--- config.mk ---
export PLATFORM = asap7
export DESIGN_NAME = johnson_seq
export DESIGN_NICKNAME = d
export VERILOG_FILES = /design/src/rtl/johnson_pkg.sv /design/src/rtl/johnson_decode.sv /design/src/rtl/johnson_seq.sv
export SDC_FILE = /design/constraint.sdc
export NUM_CORES = 1
export LEC_CHECK = 0
export ABC_AREA = 0
export BUFFER_PORTS_ARGS = -buffer_cell BUFx2_ASAP7_75t_R
export CAP_MARGIN = 10
export CORE_AREA = 1 1 5.1 5.3
export CORNER = TC
export CTS_CLUSTER_SIZE = 24
export DETAILED_ROUTE_END_ITERATION = 7
export DIE_AREA = 0 0 6.1 6.3
export PLACE_DENSITY_LB_ADDON = 0.1
export SYNTH_ARGS = -nofsm -noshare
export SYNTH_HDL_FRONTEND = slang
export SYNTH_SLANG_ARGS = --single-unit
export TNS_END_PERCENT = 20
--- constraint.sdc ---
# times in ps, capacitances in fF
create_clock -name CLK -period 390 [get_ports CLK]
set_input_delay 58.5 -clock CLK [delete_from_list [all_inputs] [get_ports CLK]]
set_output_delay 58.5 -clock CLK [all_outputs]
set_load 10 [all_outputs]
--- src/rtl/johnson_pkg.sv ---
// Package shared by the Johnson sequencer slice.
// Holds the legal stage limit, the step direction encoding and the helper
// that sizes the binary phase index.
package johnson_pkg;

    localparam int unsigned MAX_STAGES = 16;

    typedef enum logic {
        DIR_FWD = 1'b0,
        DIR_BWD = 1'b1
    } dir_e;

    // Width of the binary phase index for a ring of 'stages' flip-flops.
    function automatic int unsigned phase_w(input int unsigned stages);
        return $clog2(2 * stages);
    endfunction

endpackage

--- src/rtl/johnson_decode.sv ---
// Combinational phase decoder for a Johnson counter.
// Ports:
//   j       in  STAGES  raw Johnson state bits
//   reset   in  1       forces decoded and phase to zero while high
//   decoded out P       one-hot phase (P = 2*STAGES)
//   phase   out PW      binary index of the active phase (0 when illegal)
//   illegal out 1       state is not a valid Johnson code
module johnson_decode
    import johnson_pkg::*;
#(
    parameter  int unsigned STAGES = 4,
    localparam int unsigned P      = 2 * STAGES,
    localparam int unsigned PW     = phase_w(STAGES)
) (
    input  logic [STAGES-1:0] j,
    input  logic              reset,
    output logic [P-1:0]      decoded,
    output logic [PW-1:0]     phase,
    output logic              illegal
);

    logic [P-1:0]  raw;
    logic [PW:0]   pop;
    logic [PW-1:0] idx;

    always_comb begin
        raw = '0;
        raw[0] = ~j[STAGES-1] & ~j[0];
        for (int unsigned k = 1; k < STAGES; k++) begin
            raw[k] = j[k-1] & ~j[k];
        end
        raw[STAGES] = j[STAGES-1] & j[0];
        for (int unsigned k = STAGES + 1; k < P; k++) begin
            raw[k] = ~j[k-STAGES-1] & j[k-STAGES];
        end
    end

    // Population count and index are derived from the raw decode so that an
    // illegal state is flagged even while reset masks the outputs.
    always_comb begin
        pop = '0;
        idx = '0;
        for (int unsigned k = 0; k < P; k++) begin
            pop = pop + {{PW{1'b0}}, raw[k]};
            if (raw[k]) begin
                idx = idx | PW'(k);
            end
        end
    end

    assign illegal = (pop != (PW+1)'(1));
    assign decoded = reset ? '0 : raw;
    assign phase   = (reset || illegal) ? '0 : idx;

endmodule

--- src/rtl/johnson_seq.sv ---
// Johnson (inverted ring) phase sequencer with enable, re-align, wrap pulse
// and illegal-state recovery.
// Optional feature: define JOHNSON_SEQ_DIR_EN to honour DIR (backward steps).
// Ports:
//   CLK     in  1       rising-edge clock
//   RESET   in  1       synchronous active-high reset
//   EN      in  1       advance one phase
//   DIR     in  1       0 forward, 1 backward (only with JOHNSON_SEQ_DIR_EN)
//   SYNC    in  1       re-align to phase 0
//   DFF     out STAGES  raw state bits
//   Decoded out P       one-hot phase, combinational
//   PHASE   out PW      binary phase index, combinational
//   WRAP    out 1       registered one-cycle wrap pulse
//   ERR     out 1       sticky illegal-state flag
module johnson_seq
    import johnson_pkg::*;
#(
    parameter  int unsigned STAGES = 4,
    localparam int unsigned P      = 2 * STAGES,
    localparam int unsigned PW     = phase_w(STAGES)
) (
    input  logic              CLK,
    input  logic              RESET,
    input  logic              EN,
    input  logic              DIR,
    input  logic              SYNC,
    output logic [STAGES-1:0] DFF,
    output logic [P-1:0]      Decoded,
    output logic [PW-1:0]     PHASE,
    output logic              WRAP,
    output logic              ERR
);

    logic [STAGES-1:0] j_q;
    logic [STAGES-1:0] j_fwd;
    logic              wrap_q;
    logic              err_q;
    logic              illegal;

    johnson_decode #(
        .STAGES(STAGES)
    ) u_decode (
        .j      (j_q),
        .reset  (RESET),
        .decoded(Decoded),
        .phase  (PHASE),
        .illegal(illegal)
    );

    assign j_fwd = {j_q[STAGES-2:0], ~j_q[STAGES-1]};

`ifdef JOHNSON_SEQ_DIR_EN
    logic [STAGES-1:0] j_bwd;
    dir_e              dir;

    assign j_bwd = {~j_q[0], j_q[STAGES-1:1]};
    assign dir   = dir_e'(DIR);
`else
    logic unused_dir;

    assign unused_dir = DIR;
`endif

    // RESET masks Decoded, but that cannot matter here: RESET has top priority.
    always_ff @(posedge CLK) begin
        if (RESET) begin
            j_q    <= '0;
            wrap_q <= 1'b0;
            err_q  <= 1'b0;
        end else if (illegal) begin
            j_q    <= '0;
            wrap_q <= 1'b0;
            err_q  <= 1'b1;
        end else if (SYNC) begin
            j_q    <= '0;
            wrap_q <= 1'b0;
        end else if (EN) begin
`ifdef JOHNSON_SEQ_DIR_EN
            if (dir == DIR_BWD) begin
                j_q    <= j_bwd;
                wrap_q <= Decoded[0];
            end else begin
                j_q    <= j_fwd;
                wrap_q <= Decoded[P-1];
            end
`else
            j_q    <= j_fwd;
            wrap_q <= Decoded[P-1];
`endif
        end else begin
            wrap_q <= 1'b0;
        end
    end

    assign DFF  = j_q;
    assign WRAP = wrap_q;
    assign ERR  = err_q;

endmodule

# After elaboration in Yosys (flattened, before gate mapping)
# Index checks and enable logic that the tools add are counted.
# W data, S select, Z words.
[classes] addsub=7 n_eq_ne=1 muxes=9 bitwise_logic=13 n_reduce_logical=3
[op_table] cell="$add A4 B1 Y4" count=6
[op_table] cell="$mux W3" count=5
[op_table] cell="$and A1 B1 Y1" count=8
[op_table] cell="$mux W8" count=1
[op_table] cell="$not A1 Y1" count=5
[op_table] cell="$mux W2" count=2
[op_table] cell="$ne A4 B1 Y1 const B" count=1
[op_table] cell="$reduce_or A4 Y1" count=1
[op_table] cell="$reduce_or A3 Y1" count=1
[op_table] cell="$add A1 B1 Y2" count=1
[op_table] cell="$logic_or A1 B1 Y1" count=1
[op_table] cell="$mux W1" count=1
[totals] register_bits=6 input_bits=5 output_inout_bits=17 wordCells=36

# Longest topological paths before layout
# Gate-level depths: netlist of run 1.
[logic_depth] word_depth=12 mapped_depth=4 depth_no_buf=3

# Modules after synthesis
# From an unflattened synthesis of run 1, not the netlist that was laid out.
[unflattened] cells_unflattened=59 hier_area_um2=6.371
[modules_own_cells] module="johnson_seq" instances=1 cells_each=29 area_each_um2=3.660 seq_area_each_um2=1.750
[modules_own_cells] module="johnson_decode" instances=1 cells_each=30 area_each_um2=2.712 seq_area_each_um2=0.000

# Least setup slack after synthesis of run 1
# OpenSTA, ideal clock, no wires.
[synth_timing] kind="register to output" start="reg j_q[3] (netlist: DFF[3])" end="out PHASE[0]" arrival_ps=163.5 path_slack_ps=168.0 stages_incl_launch_ff=4 path_cell_list="DFFHQNx1 -> BUFx6f -> XOR2x2 -> OA211x2"
[synth_between] elab_chain_cells=12
[synth_rtl] item="start: declaration" line_no="johnson_seq.sv:34" source="logic [STAGES-1:0] j_q;"
[synth_rtl] item="start signal: assignment" line_no="johnson_seq.sv:87" source="j_q <= j_fwd;"
[synth_rtl] item="$not A1 Y1" line_no="johnson_decode.sv:28, johnson_decode.sv:30"
[synth_rtl] item="$and A1 B1 Y1" line_no="johnson_decode.sv:28" source="raw[0] = ~j[STAGES-1] & ~j[0];"
[synth_rtl] item="$add A1 B1 Y2" line_no="johnson_decode.sv:44" source="pop = pop + {{PW{1'b0}}, raw[k]};"
[synth_rtl] item="$add A4 B1 Y4 (6 in series)" line_no="johnson_decode.sv:44"
[synth_rtl] item="$ne A4 B1 Y1" line_no="johnson_decode.sv:51" source="assign illegal = (pop != (PW+1)'(1));"
[synth_rtl] item="$logic_or A1 B1 Y1" line_no="johnson_decode.sv:53" source="assign phase = (reset || illegal) ? '0 : idx;"
[synth_rtl] item="$mux W3 *" line_no="johnson_decode.sv:53"
[synth_rtl] item="end: declaration" line_no="johnson_seq.sv:29" source="output logic [PW-1:0] PHASE,"
# Every way passes the cells marked *; elsewhere a longest branch is shown, timed or not.

# Worst setup path in the final report of run 1
[layout_timing] start="reg j_q[1] (netlist: DFF[1])" end="out PHASE[1]"
[layout_between] elab_chain_cells=12
[layout_rtl] item="$not A1 Y1" line_no="johnson_decode.sv:30, johnson_decode.sv:34"
[layout_rtl] item="$and A1 B1 Y1" line_no="johnson_decode.sv:30" source="raw[k] = j[k-1] & ~j[k];"
[layout_rtl] item="$add A1 B1 Y2" line_no="johnson_decode.sv:44"
[layout_rtl] item="$add A4 B1 Y4 (6 in series)" line_no="johnson_decode.sv:44"
[layout_rtl] item="$ne A4 B1 Y1" line_no="johnson_decode.sv:51"
[layout_rtl] item="$logic_or A1 B1 Y1" line_no="johnson_decode.sv:53"
[layout_rtl] item="$mux W3 *" line_no="johnson_decode.sv:53"
# Marked as above.

==> flow_summary.yaml, run 1 <==
status:
  outcome: "finished clean"
routing:
  via_per_inst: 4.98
  first_pass_iters: 2
  detail-route-antenna-nets: 0
  drt-total-wl_um: 128
  dr.first_iter.drc_count: 5
  num_vias: 533
  wl_per_cell_um: 1.20
  drc_errors: 0
global_routing:
  grt_max_degree: 12
  overflow: 0
  grt_pass1_vias: 525
  grt_pass1_wl_um: 205
  track_usage_pct: 4.27
sta:
  slew_headroom_pct: 68.3
  finalSetupTns_ps: 0
  hold_viol: 0
  drv_slew: 0
  tightestPinTransition_ps: 102
  rsz0062_at_grt: "false"
  clock_skew_ps: 1.37
  setup_viol: 0
  setup_ws_ps: 78.6
  fmax_mhz: 3210
  period_needed_ps: 311
  fin_crit_sh_pct: 79.9
worst_setup_path:
  worstPathMaxFanout: 9
  cp-end-kind: "output pin"
  cp_data_required_time_ps: 332
  arrival_ps: 253
  startpoint_type: "flop"
  critPathKind: "flop to output pin"
die:
  die_h_um: 6.30
  rows: 15
  start_util_pct: 45.2
  io_pins: 22
  dieArea_um2: 38.4
  die_x_um: 6.10
  core_area_um2: 16.4
clock_network:
  cts_max_level: 1
  clk_pin_slew_ps: 12
  tritoncts: "done"
  postCtsSetupBuffers: 0
  cts_root_buf: "BUFx2"
  post_cts_resize_count: 0
  cts.sinks: 6
  clock_latency_ps: 36
  cts_buffers: 3
  hold_buffers: 0
  cts_buffer_depth: 2
power:
  ir_worst_vdd_v: 0.00128
  power_per_cell_area_mw_per_mm2: 4600
  p_total_uw: 40.9
  p_leak_uw: 0.00922
cells_and_area:
  layout_common_cells: "23 x BUFx2, 9 x NOR2x1, 7 x INVx1, 7 x AND2x2"
  seqCellArea_um2: 1.75
  fin_area_um2: 8.89
  drive_gt1_share_pct: 59.7
  layout_commonest_cell: "BUFx2"
  synthToLayoutAreaGrowth_pct: 19.8
  multi_input_area_um2: 4.23
  filler_cell_count: 103
  utilization_pct: 54.2
  diodes: 0
  final_nets: 84
synthesis:
  ys_ff_latch: 6
  netlist_instances: 63
  yosysUniqueCellTypes: 19
  synth_area_um2: 7.42
  avgSynthCellArea_um2: 0.118
  synth_fp_nets: 68
  ys_seq_area_share_pct: 23.6
  yosysWarnings: 1
place:
  gp_congestion: 0.485
  port_buffers: 20
  hpwl_um: 99.4
  pre_cts_slack_ps: 118
  post_dp_cell_area_um2: 8.68
hold_path:
  hold_path.class: "flop to flop"
flow_run:
  max_cap_viol_count: 0
-- kinds of logic after synthesis --
kind of cell    share of synthesized area [%]
flops                                    23.6
simple gates                             32.6
buf+inv                                  19.4
compound gates                           22.2
xor+xnor                                 2.16
-- cell usage after synthesis (all sizes together) --
cell / count / area, um2
OA211: 4 / 0.467
AO21: 4 / 0.350
NOR3: 2 / 0.321
OA21: 6 / 0.612
BUF: 9 / 1.08
DFFHQN: 6 / 1.75
XOR2: 1 / 0.160
AND3: 2 / 0.175
AND2: 9 / 0.904
NOR2: 10 / 0.933
OA31: 1 / 0.219
OR3: 1 / 0.0875
INV: 8 / 0.365
-- critical path, stage by stage (launching register included) --
cell and delay [ps]:
DFFHQNx1 93, NOR2x1 36, AND2x2 29, OA21x2 23, BUFx2 35
-- metal layers --
metal / vias up / track usage (%) / wire length [um]
M7: - / 0 / 0
M6: 0 / 0 / 0
M5: 0 / 1.85 / 5
M4: 10 / 3.67 / 17
M3: 34 / 7.49 / 57
M2: 264 / 8.31 / 47
M1: 225 / - / -
-- path summary, 6_finish.rpt --
| path | depth (start not counted) | start | endpoint | slack (ps) |
|---|---|---|---|---|
| min | 2 | ERR | ERR | 70 |
| min reg2reg | 2 | ERR | ERR | 70 |
| max | 4 | DFF[1] | PHASE[1] | 79 |
| max reg2reg | 3 | DFF[1] | WRAP | 175 |
-- through the flow --
step           hold slack, ps  std cells
2_1_floorplan            98.4         63
3_3_place_gp             70.4        104
3_5_place_dp             69.7        104
4_1_cts                  70.6        107
5_1_grt                  71.8        107
6_report                 70.2        107
-- area by class of cell --
cell class	instances	area share [%]
Clock buffer	3	2.46
Inverter	8	4.10
Multi-Input combinational cell	40	47.5
Sequential cell	6	19.7
Tap cell	30	9.84
Timing Repair Buffer	20	16.4
-- flip-flops by register name, indices dropped and copies added (netlist names) --
register  count
DFF           4
ERR           1
WRAP          1
-- report_power, final --
group | switching (uW) | leakage (uW) | internal, uW
clock network | 6.30 | 0.000205 | 7.79
registers | 0.589 | 0.00132 | 18.7
logic | 4.93 | 0.00769 | 2.63
Power figures use the tool's default switching activity.
==> run 2, diff against run 1 <==
--- a/config.mk
+++ b/config.mk
@@ -8,11 +8,10 @@
 export ABC_AREA = 0
 export BUFFER_PORTS_ARGS = -buffer_cell BUFx2_ASAP7_75t_R
 export CAP_MARGIN = 10
-export CORE_AREA = 1 1 5.1 5.3
+export CORE_UTILIZATION = 43
 export CORNER = TC
 export CTS_CLUSTER_SIZE = 24
 export DETAILED_ROUTE_END_ITERATION = 7
-export DIE_AREA = 0 0 6.1 6.3
 export PLACE_DENSITY_LB_ADDON = 0.1
 export SYNTH_ARGS = -nofsm -noshare
 export SYNTH_HDL_FRONTEND = slang
==> constraint.sdc (replaced) <==
# times in ps, capacitances in fF
create_clock -name CLK -period 280 [get_ports CLK]
set_input_delay 42 -clock CLK [delete_from_list [all_inputs] [get_ports CLK]]
set_output_delay 42 -clock CLK [all_outputs]
set_load 10 [all_outputs]
==> flow_summary.yaml, run 2 (same netlist as run 1, synthesis figures left out) <==
sta:
  fmax_mhz: 3710
  hold_viol: 0
  clock_skew_ps: 1.32
  finalSetupTns_ps: 0
  drv_slew: 0
  tightestPinTransition_ps: 78.8
  setup_viol: 0
  period_needed_ps: 270
  rsz0062_at_grt: "false"
  slew_headroom_pct: 75.4
  fin_crit_sh_pct: 96.3
  setup_ws_ps: 10.3
flow_run:
  max_cap_viol_count: 0
clock_network:
  clk_pin_slew_ps: 12
  tritoncts: "done"
  postCtsSetupBuffers: 0
  cts.sinks: 6
  cts_max_level: 1
  cts_root_buf: "BUFx2"
  hold_buffers: 0
  cts_buffer_depth: 2
  clock_latency_ps: 35
  cts_buffers: 3
cells_and_area:
  diodes: 0
  layout_commonest_cell: "BUFx2"
  drive_gt1_share_pct: 63.3
  largest_reg_flops: 4
  layout_common_cells: "23 x BUFx2, 9 x NOR2x1, 7 x INVx1, 7 x AND2x2, 6 x OA21x2"
  synthToLayoutAreaGrowth_pct: 22.6
  final_nets: 86
  fin_cells: 109
power:
  internal_power_uw: 40.7
  ir_worst_vdd_v: 0.00179
  p_leak_uw: 0.00973
  clkPwrFrac_pct: 34.3
  power_per_cell_area_mw_per_mm2: 6280
  seqPwrFrac_pct: 47.0
  switchingPower_uw: 16.5
  pwr-share-comb_pct: 18.7
  sw_frac_of_total_pct: 28.8
routing:
  highest_layer: "M5"
  first_pass_iters: 2
  num_vias: 529
  drc_errors: 0
  detail-route-antenna-nets: 0
  via_per_inst: 4.85
  wl_m4_um: 14
  route.m3.wl_um: 57
  wl_m2_um: 51
  wl_per_cell_um: 1.19
  dr.first_iter.drc_count: 3
  drt-total-wl_um: 130
worst_setup_path:
  cp-end-kind: "output pin"
  worstPathMaxFanout: 5
  arrival_ps: 228
  critPathKind: "flop to output pin"
  crit_slowest_cell: "DFFHQNx1"
  cp_cell_sequence: "NOR2x1 > AND2x2 > OA21x2 > BUFx2"
  startpoint_type: "flop"
  slowest_delay_ps: 76
  cp_data_required_time_ps: 238
global_routing:
  grt_pass1_wl_um: 213
  overflow: 0
  grt_pass1_vias: 534
  grt_max_degree: 10
  track_usage_pct: 4.75
die:
  dieArea_um2: 37.9
  start_util_pct: 44.6
  die_x_um: 6.15
  io_pins: 22
  rows: 15
  core_area_um2: 16.6
  die_h_um: 6.15
hold_path:
  hold_path.class: "input pin to flop"
status:
  outcome: "finished clean"
place:
  gp_congestion: 0.502
  place_inst: 106
  pre_cts_slack_ps: 34.4
  port_buffers: 20
  hpwl_um: 102
-- run 2: changes by cell type in the layout (fill, tap and decap cells not counted), sizes merged --
| cell | delta |
|---|---|
| BUF | +2 |
-- run 2: worst paths after layout --
path / from / end / slack (ps) / cells past startpoint
min reg2reg: ERR / ERR / 70 / 2
max reg2reg: DFF[2] / WRAP / 82 / 3
min: EN / DFF[3] / 57 / 3
max: DFF[1] / PHASE[1] / 10 / 4
-- run 2: repair_timing --
item	4_1_cts	5_1_grt
setup endpoints to repair	1	4
endpoints found under the hold margin	0	0
resized for setup	1	1
-- run 2: per-layer routing --
metal  track usage [%]  vias to the layer above
M6                   0                        0
M1                   -                      229
M7                   0                        -
M4                4.26                       10
M5                1.94                        0
M3                8.74                       25
M2                8.64                      265
-- run 2: per-stage QoR --
| step | hold slack [ps] | util [%] | power (uW) | cell area, um2 |
|---|---|---|---|---|
| 4_1_cts | 56.5 | 54.6 | 57.4 | 9.08 |
| 5_1_grt | 55.7 | 54.7 | 58.8 | 9.10 |
| 6_report | 57.2 | 54.7 | 57.1 | 9.10 |
| 3_5_place_dp | 70.3 | 53.2 | 38.2 | 8.85 |
| 3_3_place_gp | 70.7 | 53.2 | 38.1 | 8.85 |
| 2_1_floorplan | 88.5 | - | 37.4 | 7.42 |
-- run 2: power by group through the flow --
stage,Clock [uW],Combinational [uW],Sequential [uW]
5_1_grt,21.0,11.0,26.9
3_5_place_dp,0,10.7,27.5
2_1_floorplan,0,10.5,26.9
3_3_place_gp,0,10.7,27.5
6_report,19.6,10.7,26.9
4_1_cts,19.8,10.7,26.9
-- run 2: layout make-up --
cell class              count  area [um2]
inverters                   8       0.365
flip-flops and latches      6        1.78
fillers                   102        7.52
repair buffers             22        1.63
well taps                  30       0.875
multi-input cells          40        4.23
clock buffers               3       0.219
-- run 2: worst max-delay path: cells and delay by family, from the launching register on --
family,cells,cell delay (ps)
flip-flops,1,76
AND/OR/NAND/NOR,2,57
buffers and inverters,1,35
AO/OA/AOI/OAI,1,23
==> run 3, diff against run 2 <==
--- a/config.mk
+++ b/config.mk
@@ -13,6 +13,7 @@
 export CTS_CLUSTER_SIZE = 24
 export DETAILED_ROUTE_END_ITERATION = 7
 export PLACE_DENSITY_LB_ADDON = 0.1
+export REMOVE_ABC_BUFFERS = 1
 export SYNTH_ARGS = -nofsm -noshare
 export SYNTH_HDL_FRONTEND = slang
 export SYNTH_SLANG_ARGS = --single-unit
==> flow_summary.yaml, run 3 (same netlist as run 1, synthesis figures left out) <==
worst_setup_path:
  worstPathMaxFanout: 9
  arrival_ps: 231
  reg2reg_depth: 3
  crit_slowest_cell: "DFFHQNx1"
  slowest_delay_ps: 80
  worstSetupStartpoint: "DFF[3]"
  critPathKind: "flop to output pin"
  worstReg2RegEnd: "WRAP"
  r2r_start: "DFF[2]"
  cp_cell_sequence: "XOR2x2 > OA211x2 > BUFx2"
  cp_data_required_time_ps: 238
  crit_end: "PHASE[0]"
  worst-r2r-setup-slack_ps: 83
  startpoint_type: "flop"
  cp-end-kind: "output pin"
power:
  seqPwrFrac_pct: 47.0
  power_per_cell_area_mw_per_mm2: 6290
  p_total_uw: 57.1
  pwr-share-comb_pct: 18.7
  p_leak_uw: 0.00968
  switchingPower_uw: 16.5
  ir_worst_vdd_v: 0.00208
  sw_frac_of_total_pct: 28.8
  clkPwrFrac_pct: 34.3
  internal_power_uw: 40.7
cells_and_area:
  synthToLayoutAreaGrowth_pct: 22.4
  layout_commonest_cell: "BUFx2"
  filler_cell_count: 109
  diodes: 0
  multi_input_area_um2: 4.23
  final_nets: 86
  seqCellArea_um2: 1.76
  drive_gt1_share_pct: 62.0
  largest_reg_flops: 4
  layout_common_cells: "23 x BUFx2, 9 x NOR2x1, 7 x INVx1, 7 x AND2x2, 6 x OA21x2"
global_routing:
  overflow: 0
  grtUsagem3_pct: 8.56
  track_usage_pct: 4.97
  busiest_layer: "M2"
  gr-usage-m2_pct: 9.57
  grt_pass1_vias: 565
  grt_max_degree: 10
  grtUsagem4_pct: 4.02
  grt_pass1_wl_um: 223
clock_network:
  cts_buffers: 3
  cts_max_level: 1
  cts_buffer_depth: 2
  cts.sinks: 6
  tritoncts: "done"
  cts_root_buf: "BUFx2"
  clk_pin_slew_ps: 13
  clock_latency_ps: 36
hold_path:
  hold_path.class: "input pin to flop"
  hold_depth: 3
routing:
  num_vias: 529
  drc_errors: 0
  via_per_inst: 4.85
  first_pass_iters: 2
  dr.first_iter.drc_count: 6
  drt-total-wl_um: 129
  detail-route-antenna-nets: 0
  wl_per_cell_um: 1.18
sta:
  slew_headroom_pct: 74.8
  clock_skew_ps: 1.84
  fmax_mhz: 3670
  hold_viol: 0
  fin_crit_sh_pct: 97.4
  period_needed_ps: 273
  rsz0062_at_grt: "false"
  finalSetupTns_ps: 0
  drv_slew: 0
  tightestPinTransition_ps: 80.5
  setup_viol: 0
die:
  start_util_pct: 44.6
  io_pins: 22
  dieArea_um2: 37.9
  die_x_um: 6.15
  die_h_um: 6.15
  rows: 15
  core_area_um2: 16.6
flow_run:
  max_cap_viol_count: 0
status:
  outcome: "finished clean"
place:
  port_buffers: 20
  hpwl_um: 104
  gp_congestion: 0.495
==> run 3: worst min-delay path by stage <==
stage / slack [ps] / start / end
after floorplan: 63 / EN / WRAP
after global placement: 70 / ERR / ERR
after detailed placement: 70 / ERR / ERR
after CTS: 56 / EN / DFF[0]
after global routing: 55 / EN / DFF[0]
final: 56 / EN / DFF[0]
==> run 3: area by class of cell <==
| class | instances | share of cell area (%) |
|---|---|---|
| tap | 30 | 9.63 |
| sequential | 6 | 19.4 |
| timing repair buffer | 22 | 18.0 |
| clock buffer | 3 | 2.41 |
| multi-input combinational | 40 | 46.5 |
| inverter | 8 | 4.01 |
==> run 3: repair_timing <==
action	4_1_cts	5_1_grt
setup buffers	0	0
gates resized for setup	1	0
hold buffers	0	0
setup endpoints to repair	1	0
==> run 3: through the flow <==
step | worst slack [ps] | util, % | hold WS (ps) | instances | instance area [um2]
after CTS | 7.67 | 54.6 | 55.6 | 109 | 9.08
after detailed placement | 37.5 | 53.2 | 69.5 | 106 | 8.85
after global placement | 37.8 | 53.2 | 70.3 | 106 | 8.85
after global routing | 0.778 | 54.6 | 55.4 | 109 | 9.08
after floorplan | 20.0 | - | 62.8 | 54 | 6.34
final | 7.16 | 54.6 | 56.5 | 109 | 9.08
==> run 3: per-layer routing <==
metal / vias to the layer above / wire, um
M4: 10 / 13
M3: 27 / 55
M7: - / 0
M5: 0 / 8
M6: 0 / 0
M2: 263 / 51
M1: 229 / -
==> run 3: worst max-delay path, delay by kind of cell (launching register included) <==
family,cells,cell delay [ps]
flops,1,80
xor+xnor,1,42
buf+inv,1,36
compound gates,1,35
==> run 3: power by group through the flow <==
stage,Clock (uW),Sequential (uW),Combinational (uW)
after CTS,19.7,26.8,10.7
after floorplan,0,27.4,7.39
final,19.6,26.9,10.7
after detailed placement,0,27.4,10.7
after global placement,0,27.4,10.7
after global routing,20.7,26.9,11.0
